$ cat src/rtl/add_share_pkg.sv
// Shared definitions for the shared-adder arbiter: FSM encoding and default sizes.
package add_share_pkg;

  localparam int ADD_W = 32;
  localparam int ADD_N = 4;

  typedef enum logic {
    IDLE = 1'b0,
    HOLD = 1'b1
  } state_t;

endpackage

$ cat src/rtl/add_share_arb_if.sv
// Request/response bundle between the ALU clients and the shared-adder arbiter.
interface add_share_arb_if
  import add_share_pkg::*;
#(
  parameter int N   = ADD_N,
  parameter int W   = ADD_W,
  parameter int IDW = $clog2(N)
);

  logic [N-1:0]   req_valid;
  logic [N*W-1:0] req_a;
  logic [N*W-1:0] req_b;
  logic [N-1:0]   req_ready;
  logic           resp_valid;
  logic           resp_ready;
  logic [W-1:0]   resp_sum;
  logic           resp_cout;
  logic           resp_ovf;
  logic [IDW-1:0] resp_id;

  modport master (
    output req_valid, req_a, req_b, resp_ready,
    input  req_ready, resp_valid, resp_sum, resp_cout, resp_ovf, resp_id
  );

  modport slave (
    input  req_valid, req_a, req_b, resp_ready,
    output req_ready, resp_valid, resp_sum, resp_cout, resp_ovf, resp_id
  );

endinterface

$ cat src/rtl/add_share_arb_rr_pick.sv
// Round-robin search: first valid requester at or after ptr, wrapping modulo N.
module rr_pick #(
  parameter int N   = 4,
  parameter int IDW = $clog2(N)
) (
  input  logic [N-1:0]   req_valid,
  input  logic [IDW-1:0] ptr,
  output logic [IDW-1:0] gnt,
  output logic           any
);

  logic [IDW:0] idx_s;

  // Walk N offsets from ptr; the earliest hit in rotation order wins.
  always_comb begin
    gnt   = '0;
    any   = 1'b0;
    idx_s = '0;
    for (int k = 0; k < N; k++) begin
      idx_s = {1'b0, ptr} + (IDW+1)'(k);
      idx_s = (idx_s >= (IDW+1)'(N)) ? idx_s - (IDW+1)'(N) : idx_s;
      if (!any && req_valid[idx_s[IDW-1:0]]) begin
        gnt = idx_s[IDW-1:0];
        any = 1'b1;
      end else begin
        gnt = gnt;
      end
    end
  end

endmodule

$ cat src/rtl/fullAdder.sv
// Shared W-bit adder datapath: sum modulo 2^W plus unsigned carry-out.
module fullAdder #(
  parameter int W = 32
) (
  input  logic [W-1:0] a,
  input  logic [W-1:0] b,
  output logic [W-1:0] sum,
  output logic         cout
);

  assign {cout, sum} = {1'b0, a} + {1'b0, b};

endmodule

$ cat src/rtl/add_share_arb.sv
// Round-robin arbiter sharing one adder among N requesters, with a single
// registered response channel that holds under back-pressure.
module add_share_arb
  import add_share_pkg::*;
#(
  parameter int N   = ADD_N,
  parameter int W   = ADD_W,
  parameter int IDW = $clog2(N)
) (
  input logic            clk,
  input logic            rst,
  add_share_arb_if.slave bus
);

  localparam logic [IDW-1:0] LAST_ID = IDW'(N-1);

  state_t         state_r, state_nxt_s;
  logic [IDW-1:0] ptr_r, gnt_s, ptr_nxt_s, id_r;
  logic           any_s, can_accept_s, accept_s;
  logic [N-1:0]   req_ready_s;
  logic [W-1:0]   a_s, b_s, sum_s, sum_r;
  logic           cout_s, ovf_s, cout_r, ovf_r;

  rr_pick #(.N(N), .IDW(IDW)) u_pick (
    .req_valid (bus.req_valid),
    .ptr       (ptr_r),
    .gnt       (gnt_s),
    .any       (any_s)
  );

  // Steer the granted requester's operands onto the shared adder.
  always_comb begin
    a_s = '0;
    b_s = '0;
    for (int i = 0; i < N; i++) begin
      a_s = (gnt_s == IDW'(i)) ? bus.req_a[i*W +: W] : a_s;
      b_s = (gnt_s == IDW'(i)) ? bus.req_b[i*W +: W] : b_s;
    end
  end

  fullAdder #(.W(W)) u_add (
    .a    (a_s),
    .b    (b_s),
    .sum  (sum_s),
    .cout (cout_s)
  );

  assign ovf_s     = (a_s[W-1] == b_s[W-1]) && (sum_s[W-1] != a_s[W-1]);
  assign ptr_nxt_s = (gnt_s == LAST_ID) ? '0 : gnt_s + IDW'(1);

  // State register.
  always_ff @(posedge clk or posedge rst) begin
    if (rst) begin
      state_r <= IDLE;
    end else begin
      state_r <= state_nxt_s;
    end
  end

  // Next-state: a grant always leads to HOLD; an accepted result with no grant drains to IDLE.
  always_comb begin
    state_nxt_s = state_r;
    case (state_r)
      IDLE:    state_nxt_s = accept_s ? HOLD : IDLE;
      HOLD:    state_nxt_s = (accept_s || !bus.resp_ready) ? HOLD : IDLE;
      default: state_nxt_s = IDLE;
    endcase
  end

  // Grant outputs; reset is gated in so no requester sees ready while the block is held in reset.
  always_comb begin
    can_accept_s = (state_r == IDLE) || ((state_r == HOLD) && bus.resp_ready);
    accept_s     = can_accept_s && any_s && !rst;
    req_ready_s  = '0;
    for (int i = 0; i < N; i++) begin
      req_ready_s[i] = accept_s && (gnt_s == IDW'(i));
    end
  end

  // Response and pointer registers, loaded only on a completed handshake.
  always_ff @(posedge clk or posedge rst) begin
    if (rst) begin
      sum_r  <= '0;
      cout_r <= 1'b0;
      ovf_r  <= 1'b0;
      id_r   <= '0;
      ptr_r  <= '0;
    end else if (accept_s) begin
      sum_r  <= sum_s;
      cout_r <= cout_s;
      ovf_r  <= ovf_s;
      id_r   <= gnt_s;
      ptr_r  <= ptr_nxt_s;
    end else begin
      sum_r  <= sum_r;
      cout_r <= cout_r;
      ovf_r  <= ovf_r;
      id_r   <= id_r;
      ptr_r  <= ptr_r;
    end
  end

  assign bus.req_ready  = req_ready_s;
  assign bus.resp_valid = (state_r == HOLD);
  assign bus.resp_sum   = sum_r;
  assign bus.resp_cout  = cout_r;
  assign bus.resp_ovf   = ovf_r;
  assign bus.resp_id    = id_r;

endmodule

$ cat src/flat_wrapper.sv
// flat-port wrapper written by rule: the top's interface ports become plain ports
module add_share_arb_flat import add_share_pkg::*;
#(
  parameter int N   = ADD_N,
  parameter int W   = ADD_W,
  parameter int IDW = $clog2(N)
)
  (clk, rst, bus_req_valid, bus_req_a, bus_req_b, bus_resp_ready, bus_req_ready, bus_resp_valid, bus_resp_sum, bus_resp_cout, bus_resp_ovf, bus_resp_id);
  add_share_arb_if #(.N(N), .W(W), .IDW(IDW)) bus_i ();
  input logic clk;
  input logic rst;
  input wire logic [$bits(bus_i.req_valid)-1:0] bus_req_valid;
  input wire logic [$bits(bus_i.req_a)-1:0] bus_req_a;
  input wire logic [$bits(bus_i.req_b)-1:0] bus_req_b;
  input wire logic [$bits(bus_i.resp_ready)-1:0] bus_resp_ready;
  output wire logic [$bits(bus_i.req_ready)-1:0] bus_req_ready;
  output wire logic [$bits(bus_i.resp_valid)-1:0] bus_resp_valid;
  output wire logic [$bits(bus_i.resp_sum)-1:0] bus_resp_sum;
  output wire logic [$bits(bus_i.resp_cout)-1:0] bus_resp_cout;
  output wire logic [$bits(bus_i.resp_ovf)-1:0] bus_resp_ovf;
  output wire logic [$bits(bus_i.resp_id)-1:0] bus_resp_id;
  assign bus_i.req_valid = bus_req_valid;
  assign bus_i.req_a = bus_req_a;
  assign bus_i.req_b = bus_req_b;
  assign bus_i.resp_ready = bus_resp_ready;
  assign bus_req_ready = bus_i.req_ready;
  assign bus_resp_valid = bus_i.resp_valid;
  assign bus_resp_sum = bus_i.resp_sum;
  assign bus_resp_cout = bus_i.resp_cout;
  assign bus_resp_ovf = bus_i.resp_ovf;
  assign bus_resp_id = bus_i.resp_id;
  add_share_arb #(.N(N), .W(W), .IDW(IDW)) u_core (.clk(clk), .rst(rst), .bus(bus_i));
endmodule
$ cat config.mk
export PLATFORM = ihp-sg13g2
export DESIGN_NAME = add_share_arb_flat
export DESIGN_NICKNAME = d
export VERILOG_FILES = /design/src/rtl/add_share_pkg.sv /design/src/rtl/add_share_arb_if.sv /design/src/rtl/add_share_arb_rr_pick.sv /design/src/rtl/fullAdder.sv /design/src/rtl/add_share_arb.sv /design/src/flat_wrapper.sv
export SDC_FILE = /design/constraint.sdc
export NUM_CORES = 1
export LEC_CHECK = 0
export ABC_AREA = 1
export BUFFER_PORTS_ARGS = -buffer_cell sg13g2_buf_4
export CAP_MARGIN = 40
export CORE_MARGIN = 20
export CORE_UTILIZATION = 45
export DETAILED_ROUTE_END_ITERATION = 16
export PLACE_DENSITY_LB_ADDON = 0.1
export SYNTH_ARGS = -nofsm -noshare
export SYNTH_HDL_FRONTEND = slang
export SYNTH_SLANG_ARGS = --single-unit
export TNS_END_PERCENT = 30
$ cat constraint.sdc
create_clock -name clk -period 4.8 [get_ports clk]
set_clock_uncertainty 0.15 [all_clocks]
set_input_delay 0.96 -clock clk [delete_from_list [all_inputs] [get_ports clk]]
set_output_delay 0.96 -clock clk [all_outputs]
set_load 0.005 [all_outputs]
==> results of run 1 <==
==> per-stage QoR <==
stage / worst slack, ns / cell area [um^2] / util, % / hold WS (ns) / std cells
final: 0.332 / 12600 / 73.5 / 0.147 / 1042
after detailed placement: 0.161 / 12400 / 72.7 / 0.138 / 1032
after floorplan: 0.942 / 7980 / - / 0.125 / 713
after global routing: 0.000756 / 12600 / 73.5 / 0.164 / 1042
after global placement: 0.350 / 12400 / 72.7 / 0.134 / 1032
after CTS: 0.382 / 12600 / 73.5 / 0.151 / 1042
==> area by class of cell <==
type | instances | share of cell area (%)
multi-input cells | 574 | 42.8
inverters | 64 | 2.89
clock buffers | 9 | 1.04
clock inverters | 1 | 0.0433
flip-flops and latches | 39 | 15.2
repair buffers | 355 | 38.0
==> cell families after synthesis <==
logic type,share of synthesized area (%)
flip-flops,23.9
AO/OA/AOI/OAI,24.1
AND/OR/NAND/NOR,37.4
XOR/XNOR,5.82
buffers and inverters,8.69
==> worst paths after layout <==
path                                                       end  slack (ns)  depth (start not counted)
setup / recovery               u_core.bus.resp_ovf$_DFFE_PP0P_        0.33                         31
hold / removal                u_core.bus.resp_cout$_DFFE_PP0P_        0.15                          2
setup reg to reg               u_core.bus.resp_ovf$_DFFE_PP0P_        0.61                         32
hold reg to reg               u_core.bus.resp_cout$_DFFE_PP0P_        0.15                          2
max in group asynchronous   u_core.bus.resp_sum[8]$_DFFE_PP0P_        3.04                          4
min in group asynchronous  u_core.bus.resp_sum[24]$_DFFE_PP0P_        0.93                          2
==> cell usage in the layout, fill, tap and decap left out, drive strengths merged, types with 4 or more instances in the layout <==
master,synthesis,layout
a221oi,13,13
nor2,99,99
a21oi,43,43
nand2,153,153
nor2b,13,13
inv,64,65
nand3,31,31
buf,36,364
xor2,14,14
o21ai,26,26
xnor2,18,18
a21o,4,4
nand2b,18,18
nor3,6,6
dfrbpq,39,39
and2,36,36
a22oi,97,97
==> per-layer routing <==
layer / wire (um) / share of wire (%)
Metal5: 9 / 0.035
Metal4: 694 / 2.7
Metal3: 11900 / 47
Metal2: 12900 / 51
==> tightest hold or removal path: cells and delay by family, from the launching register on <==
family             cells  cell delay [ns]
DFF                    1             0.18
AOI/OAI and AO/OA      1             0.04
and+or+nand+nor        1             0.04
==> flip-flops by register name, summed over array words and instances (netlist names) <==
| register | cells |
|---|---|
| u_core.bus.resp_cout | 1 |
| u_core.bus.resp_id | 2 |
| u_core.bus.resp_ovf | 1 |
| u_core.bus.resp_sum | 32 |
| u_core.bus.resp_valid | 1 |
| u_core.ptr_r | 2 |
==> impl_results.md, run 1 <==
- Top Ports: 304
- WP buf/inv: 8
- Wire per inst: 24.5 um
- Post-synth top flop: dfrbpq_1
- H-tree lvl count: 3
- # DRC: 0
- Worst-skew pair later-pin latency: 0.22 ns
- Synth top area share: 23.9%
- All-Layer GR Usage: 11.1%
- Metal4 Use GR: 0%
- Ant diodes: 0
- Arrival @ worst endpoint: 4.42 ns
- Synthesized area: 0.00798 mm^2
- Vias per std cell: 5.50
- Dpl hpwl: 23.1 mm
- Worst-path clk slew: 0.04 ns
- Max-slew violation count: 0
- Die X: 173 um
- Final nets: 1306
- Worst-path fanout max: 8
- Register bit count reported by yosys: 39
- IO buf count: 303
- Max Cap Violations: 0
- Core area: 0.0171 mm^2
- Fin. Hold Viols: 0
- Max-slew headroom: 87.4%
- Initial Util: 46.7%
- HP Class: register to register
- CTS max path bufs: 2
- Chip Height: 173 um
- Clock Sinks: 39
- Worst Setup End Kind: register
- Initial antenna violation count: 0
- TritonRoute pass-1 iters: 4
- Most crowded layer after global routing: Metal2
- CP startpoint kind: primary input
- Ratio of cells with drive above 1 in the final layout: 35.0%
- Post-layout min period: 4.47 ns
- GR Overflow Total: 0
- Num tapcells: 0
- Setup repair bufs after CTS: 0
- Run status: finished, final reports clean
- Post-Synthesis Cells: 713
- Synth area leaders: dfrbpq_1, a22oi_1, nand2_1
- Setup violators final: 0
- Multi-input logic area: 0.00538 mm^2
- Type of the worst setup path: primary input to register
- Clock buffer count from CTS: 9
- CTS Hold Buffers Added: 0
- Syn_area_per_cell: 11.2 um^2
- Worst hold start: u_core.bus.resp_cout$_DFFE_PP0P_
- CTS tree: done
- Most common cell in the netlist: nand2_1
- Yosys warns: 1
- Leading area contributor after synthesis: dfrbpq_1
- Row Count: 34
- Slowest cell on crit path: nand3_1
- Synth cell count leaders: nand2_1, a22oi_1, nor2_1
- FMAX: 224 MHz
- Post-CTS sizing: 0
- Register area: 0.00191 mm^2
- First-pass GRT wire length: 38.8 mm
- CP startpoint: bus_req_valid[1]
- Vias in the first global route: 5874
- Placer Congestion: 0.631
- Crit-path leading delay family: simple AND/OR/NAND/NOR gates
- Routed WL: 25.6 mm
- GR Util Metal2: 27.0%
- Largest net degree at the start of global routing: 9
- Metal3 GRT Util: 18.4%
- Fin crit share: 93.1%
- Most frequent cell on the critical path: buf_1
- Seq/Total Area, Yosys: 23.9%
- Filler cell count in the final layout: 849
- CP max stage delay: 0.30 ns
- Syn nets: 976
- Setup TNS after final layout: 0 ns
- Post-route antenna net violation count: 0
- Max-fanout violation count: 0
- Worst EP required: 4.75 ns
- Initial DRC Count: 342
- Worst-Margin Slew: 0.317 ns
- RSZ-0062 raised after global routing: false
- Die ar.: 0.0300 mm^2
- Layout area overhead: 57.4%
- Crit Reg-Reg Startpoint: u_core.ptr_r[0]$_DFFE_PP0P_
- Root buf cell: buf_4
- Via count: 5728
- Synth cell types: 31
Power of run 1 is left out: the tool's default activity adds up to more than one toggle a clock period on the data nets, which glitch-free logic cannot reach.
==> run 2: changes to the inputs <==
RECOVER_POWER = 25   (was default)
==> impl_results.md, run 2 (synthesized netlist as in run 1, its figures left out) <==
- Wire per inst: 24.5 um (-0.11%)
- Die ar.: 0.0300 mm^2 (unchanged)
- Fin crit share: 93.1% (about the same)
- Run status: finished, final reports clean
- Worst EP required: 4.75 ns (about the same)
- Vias per std cell: 5.49 (about the same)
- Row Count: 34 (unchanged)
- First-pass GRT wire length: 38.8 mm (unchanged)
- Crit-path leading delay family: simple AND/OR/NAND/NOR gates
- Worst-skew pair later-pin latency: 0.22 ns (about the same)
- FMAX: 224 MHz (about the same)
- RR Endpoint: u_core.bus.resp_ovf$_DFFE_PP0P_
- Most frequent cell on the critical path: buf_1
- Setup WS post-layout: 0.333 ns (+0.00134 ns)
- All-Layer GR Usage: 11.1% (unchanged)
- Arrival @ worst endpoint: 4.42 ns (about the same)
- Largest net degree at the start of global routing: 9 (unchanged)
- R2r setup slk: 0.61 ns (about the same)
- Final nets: 1306 (unchanged)
- Routed WL: 25.5 mm (-0.11%)
- Max-slew violation count: 0 (unchanged)
- FF-to-FF path depth: 32 (unchanged)
- CP startpoint kind: primary input
- Max-slew headroom: 87.1% (-0.23 points)
- Vias in the first global route: 5874 (unchanged)
- Initial Util: 46.7% (unchanged)
- Layout area overhead: 57.1%
- H-tree lvl count: 3 (unchanged)
- Top Ports: 304 (unchanged)
- WP buf/inv: 8 (unchanged)
- Post-route antenna net violation count: 0 (unchanged)
- Max Cap Violations: 0 (unchanged)
- TritonRoute pass-1 iters: 4 (unchanged)
- Initial antenna violation count: 0 (unchanged)
- CTS max path bufs: 2 (unchanged)
- CP max stage delay: 0.31 ns (about the same)
- Num tapcells: 0 (unchanged)
- RSZ-0062 raised after global routing: false
- Hold EP: u_core.bus.resp_cout$_DFFE_PP0P_
- Setup repair bufs after CTS: 0 (unchanged)
- Fin. Hold Viols: 0 (unchanged)
- Setup violators final: 0 (unchanged)
- Worst-path clk slew: 0.04 ns (about the same)
- CTS tree: done
- Worst Setup End Kind: register
- Critical Path Stages: 31 (unchanged)
- Pre-CTS setup slack: 0.161 ns (unchanged)
- GR Overflow Total: 0 (unchanged)
- Max FFs per register: 32 (unchanged)
- Worst hold start: u_core.bus.resp_cout$_DFFE_PP0P_
- Clock Sinks: 39 (unchanged)
- HP Class: register to register
- Die X: 173 um (unchanged)
- Slowest cell on crit path: nand3_1
- Type of the worst setup path: primary input to register
- Max-fanout violation count: 0 (unchanged)
- Clock buffer count from CTS: 9 (unchanged)
- Worst-path fanout max: 8 (unchanged)
- Via count: 5723 (-0.087%)
- Worst Hold Depth: 2 (unchanged)
- Root buf cell: buf_4
- Initial DRC Count: 303 (-11%)
- Ant diodes: 0 (unchanged)
- Most common cell after layout, fill and taps aside: buf_4
- CTS Hold Buffers Added: 0 (unchanged)
- Ratio of cells with drive above 1 in the final layout: 34.5% (-0.58 points)
- IO buf count: 303 (unchanged)
- # DRC: 0 (unchanged)
- Post-CTS sizing: 0 (unchanged)
- Commonest cells after routing, fill and taps aside: buf_4, nand2_1, a22oi_1, nor2_1, inv_1
- Placer Congestion: 0.631 (unchanged)
- Worst-Margin Slew: 0.322 ns (+0.00588 ns)
- Post-layout min period: 4.47 ns (-0.00134 ns)
- Setup TNS after final layout: 0 ns (unchanged)
- Dpl hpwl: 23.1 mm (unchanged)
- Chip Height: 173 um (unchanged)
- Crit Reg-Reg Startpoint: u_core.ptr_r[0]$_DFFE_PP0P_
- Core area: 0.0171 mm^2 (unchanged)
run 2: cell types whose count changed in the layout (fill, tap and decap cells not counted):
cell / before / now
buf_4: 312 / 306
dlygate4sd2_1: 0 / 3
buf_1: 51 / 54
run 2: routing by layer:
metal / track usage [%] / up-vias / wire (um)
Metal4: 0 / 5 / 645
Metal3: 18.4 / 127 / 11900
Metal2: 27.0 / 2502 / 13000
Metal1: - / 3089 / -
Metal5: 0 / - / 19
run 2: area by class of cell:
class                      instances  area, um^2
multi-input combinational        574        5380
timing repair buffer             355        4760
fill                             852        4540
sequential                        39        1910
inverter                          64         363
clock buffer                       9         131
clock inverter                     1        5.44
run 2: worst reg2reg max path, delay by kind of cell, from the launching register on:
family / cells / stage delay, ns
simple gates: 20 / 1.62
flops: 1 / 0.20
buf+inv: 8 / 1.59
xor+xnor: 1 / 0.20
compound gates: 3 / 0.30
run 2: metrics by stage:
step / hold slack [ns] / cell area, um^2 / instances / util [%]
6_report: 0.147 / 12500 / 1042 / 73.4
5_1_grt: 0.164 / 12500 / 1042 / 73.4
4_1_cts: 0.151 / 12600 / 1042 / 73.5
3_5_place_dp: 0.138 / 12400 / 1032 / 72.7
3_3_place_gp: 0.134 / 12400 / 1032 / 72.7
2_1_floorplan: 0.125 / 7980 / 713 / -
run 2: worst max-delay path by stage:
stage	from	endpoint
finish	bus_req_valid[1]	u_core.bus.resp_ovf$_DFFE_PP0P_
CTS	bus_req_valid[2]	u_core.bus.resp_ovf$_DFFE_PP0P_
floorplan	bus_req_valid[2]	u_core.bus.resp_ovf$_DFFE_PP0P_
global placement	bus_req_valid[2]	u_core.bus.resp_ovf$_DFFE_PP0P_
detailed placement	bus_req_valid[2]	u_core.bus.resp_ovf$_DFFE_PP0P_
global route	bus_req_valid[1]	u_core.bus.resp_sum[31]$_DFFE_PP0P_
Power of run 2 is left out for the same reason.
==> run 3: changes to the inputs <==
PLACE_DENSITY_LB_ADDON = 0.12   (was 0.1)
==> impl_results.md, run 3 (synthesized netlist as in run 1, its figures left out) <==
- Hold EP: u_core.bus.resp_ovf$_DFFE_PP0P_
- Max Cap Violations: 0 (unchanged)
- CP startpoint kind: primary input
- RSZ-0062 raised after global routing: false
- First-pass GRT wire length: 38.2 mm (-1.6%)
- WL Metal2: 12.7 mm (-1.9%)
- Multi-input logic area: 0.00538 mm^2 (unchanged)
- Worst-path fanout max: 8 (unchanged)
- Chip Height: 173 um (unchanged)
- Metal3 Routed Length: 12.1 mm (+1.4%)
- Pre-CTS setup slack: 0.257 ns (+0.0952 ns)
- Vias per std cell: 5.23 (-4.7%)
- Setup violators final: 0 (unchanged)
- Ratio of cells with drive above 1 in the final layout: 33.6% (-0.87 points)
- TritonRoute pass-1 iters: 4 (unchanged)
- Setup repair bufs after CTS: 0 (unchanged)
- Crit Reg-Reg Startpoint: u_core.ptr_r[0]$_DFFE_PP0P_
- Run status: finished, final reports clean
- Num tapcells: 0 (unchanged)
- RR Endpoint: u_core.bus.resp_sum[31]$_DFFE_PP0P_
- # DRC: 0 (unchanged)
- FF-to-FF path depth: 37 (+16%)
- CP startpoint: bus_req_valid[1]
- Fin. Hold Viols: 0 (unchanged)
- Worst-path clk slew: 0.04 ns (about the same)
- Dpl hpwl: 22.4 mm (-2.7%)
- Die ar.: 0.0300 mm^2 (unchanged)
- Max-slew violation count: 0 (unchanged)
- Via count: 5486 (-4.1%)
- Post-CTS sizing: 0 (unchanged)
- CP max stage delay: 0.28 ns (-0.03 ns)
- Top Ports: 304 (unchanged)
- Type of the worst setup path: primary input to register
- DR WL Metal4: 140 um (-78%)
- Worst Hold Depth: 2 (unchanged)
- Post-layout min period: 4.36 ns (-0.112 ns)
- Initial DRC Count: 189 (-38%)
- Placer Congestion: 0.627 (-0.67%)
- Most common cell after layout, fill and taps aside: buf_4
- Clock Sinks: 39 (unchanged)
- Core area: 0.0171 mm^2 (unchanged)
- Commonest cells after routing, fill and taps aside: buf_4, nand2_1, a22oi_1, nor2_1, inv_1
- IO buf count: 303 (unchanged)
- CTS tree: done
- Largest net degree at the start of global routing: 9 (unchanged)
- Wire per inst: 23.8 um (-2.9%)
- Slowest cell on crit path: nand3_1
- Arrival @ worst endpoint: 4.31 ns (-0.11 ns)
- Routed WL: 24.9 mm (-2.4%)
- Die X: 173 um (unchanged)
- Row Count: 34 (unchanged)
- Worst EP required: 4.76 ns (about the same)
- Ant diodes: 0 (unchanged)
- H-tree lvl count: 3 (unchanged)
- CTS max path bufs: 2 (unchanged)
- Most frequent cell on the critical path: nand2_2
- Fin crit share: 90.7% (-2.3 points)
- Final nets: 1312 (+0.46%)
- Root buf cell: buf_4
- Setup WS post-layout: 0.445 ns (+0.112 ns)
- Worst-Margin Slew: 0.293 ns (-0.0295 ns)
- R2r setup slk: 0.75 ns (+0.14 ns)
- All-Layer GR Usage: 11.0% (-0.094 points)
- Max-slew headroom: 88.3% (+1.2 points)
- Vias in the first global route: 5888 (+0.24%)
- CTS Hold Buffers Added: 0 (unchanged)
- Clock buffer count from CTS: 9 (unchanged)
- Max FFs per register: 32 (unchanged)
- Post-route antenna net violation count: 0 (unchanged)
- Worst-skew pair later-pin latency: 0.22 ns (about the same)
- Filler cell count in the final layout: 839 (-1.5%)
- HP Class: register to register
- FMAX: 230 MHz (+2.6%)
- Cells after DPL: 1038 (+0.58%)
- GR Overflow Total: 0 (unchanged)
- Initial Util: 46.7% (unchanged)
- Max-fanout violation count: 0 (unchanged)
- Worst Setup End Kind: register
- Register area: 0.00191 mm^2 (unchanged)
- Worst hold start: u_core.bus.resp_ovf$_DFFE_PP0P_
- Layout Cells excl Fill: 1048 (+0.58%)
- Setup TNS after final layout: 0 ns (unchanged)
- Layout area overhead: 57.8%
- Initial antenna violation count: 0 (unchanged)
## run 3: worst max path at each step
stage | depth (start not counted) | endpoint | slack (ns)
floorplan | 47 | u_core.bus.resp_ovf$_DFFE_PP0P_ | 0.94
global placement | 35 | u_core.bus.resp_ovf$_DFFE_PP0P_ | 0.34
detailed placement | 36 | u_core.bus.resp_sum[31]$_DFFE_PP0P_ | 0.26
CTS | 36 | u_core.bus.resp_sum[31]$_DFFE_PP0P_ | 0.49
global route | 36 | u_core.bus.resp_sum[31]$_DFFE_PP0P_ | 0.05
finish | 36 | u_core.bus.resp_sum[31]$_DFFE_PP0P_ | 0.44
## run 3: worst max-delay path: cells and delay by family
kind	cells	cell delay, ns
and+or+nand+nor	28	2.15
buffers and inverters	6	0.94
AOI/OAI and AO/OA	2	0.26
## run 3: cell type report
type | count | share of cell area (%)
Clock buffer | 9 | 1.04
Clock inverter | 1 | 0.0432
Inverter | 64 | 2.88
Multi-Input combinational cell | 574 | 42.7
Sequential cell | 39 | 15.2
Timing Repair Buffer | 361 | 38.1
## run 3: through the flow
stage / hold slack [ns] / util (%) / area (um^2)
2_1_floorplan: 0.125 / - / 7980
3_5_place_dp: 0.142 / 73.0 / 12500
5_1_grt: 0.173 / 73.7 / 12600
4_1_cts: 0.153 / 73.8 / 12600
3_3_place_gp: 0.136 / 73.0 / 12500
6_report: 0.150 / 73.7 / 12600
## run 3: metal layers
metal / up-vias / GRT usage, % / part of all wire [%]
Metal2: 2346 / 25.4 / 51
Metal3: 31 / 19.3 / 48
Metal5: - / 0 / 0
Metal1: 3109 / - / -
Metal4: 0 / 0 / 0.56
Power of run 3 is left out for the same reason.
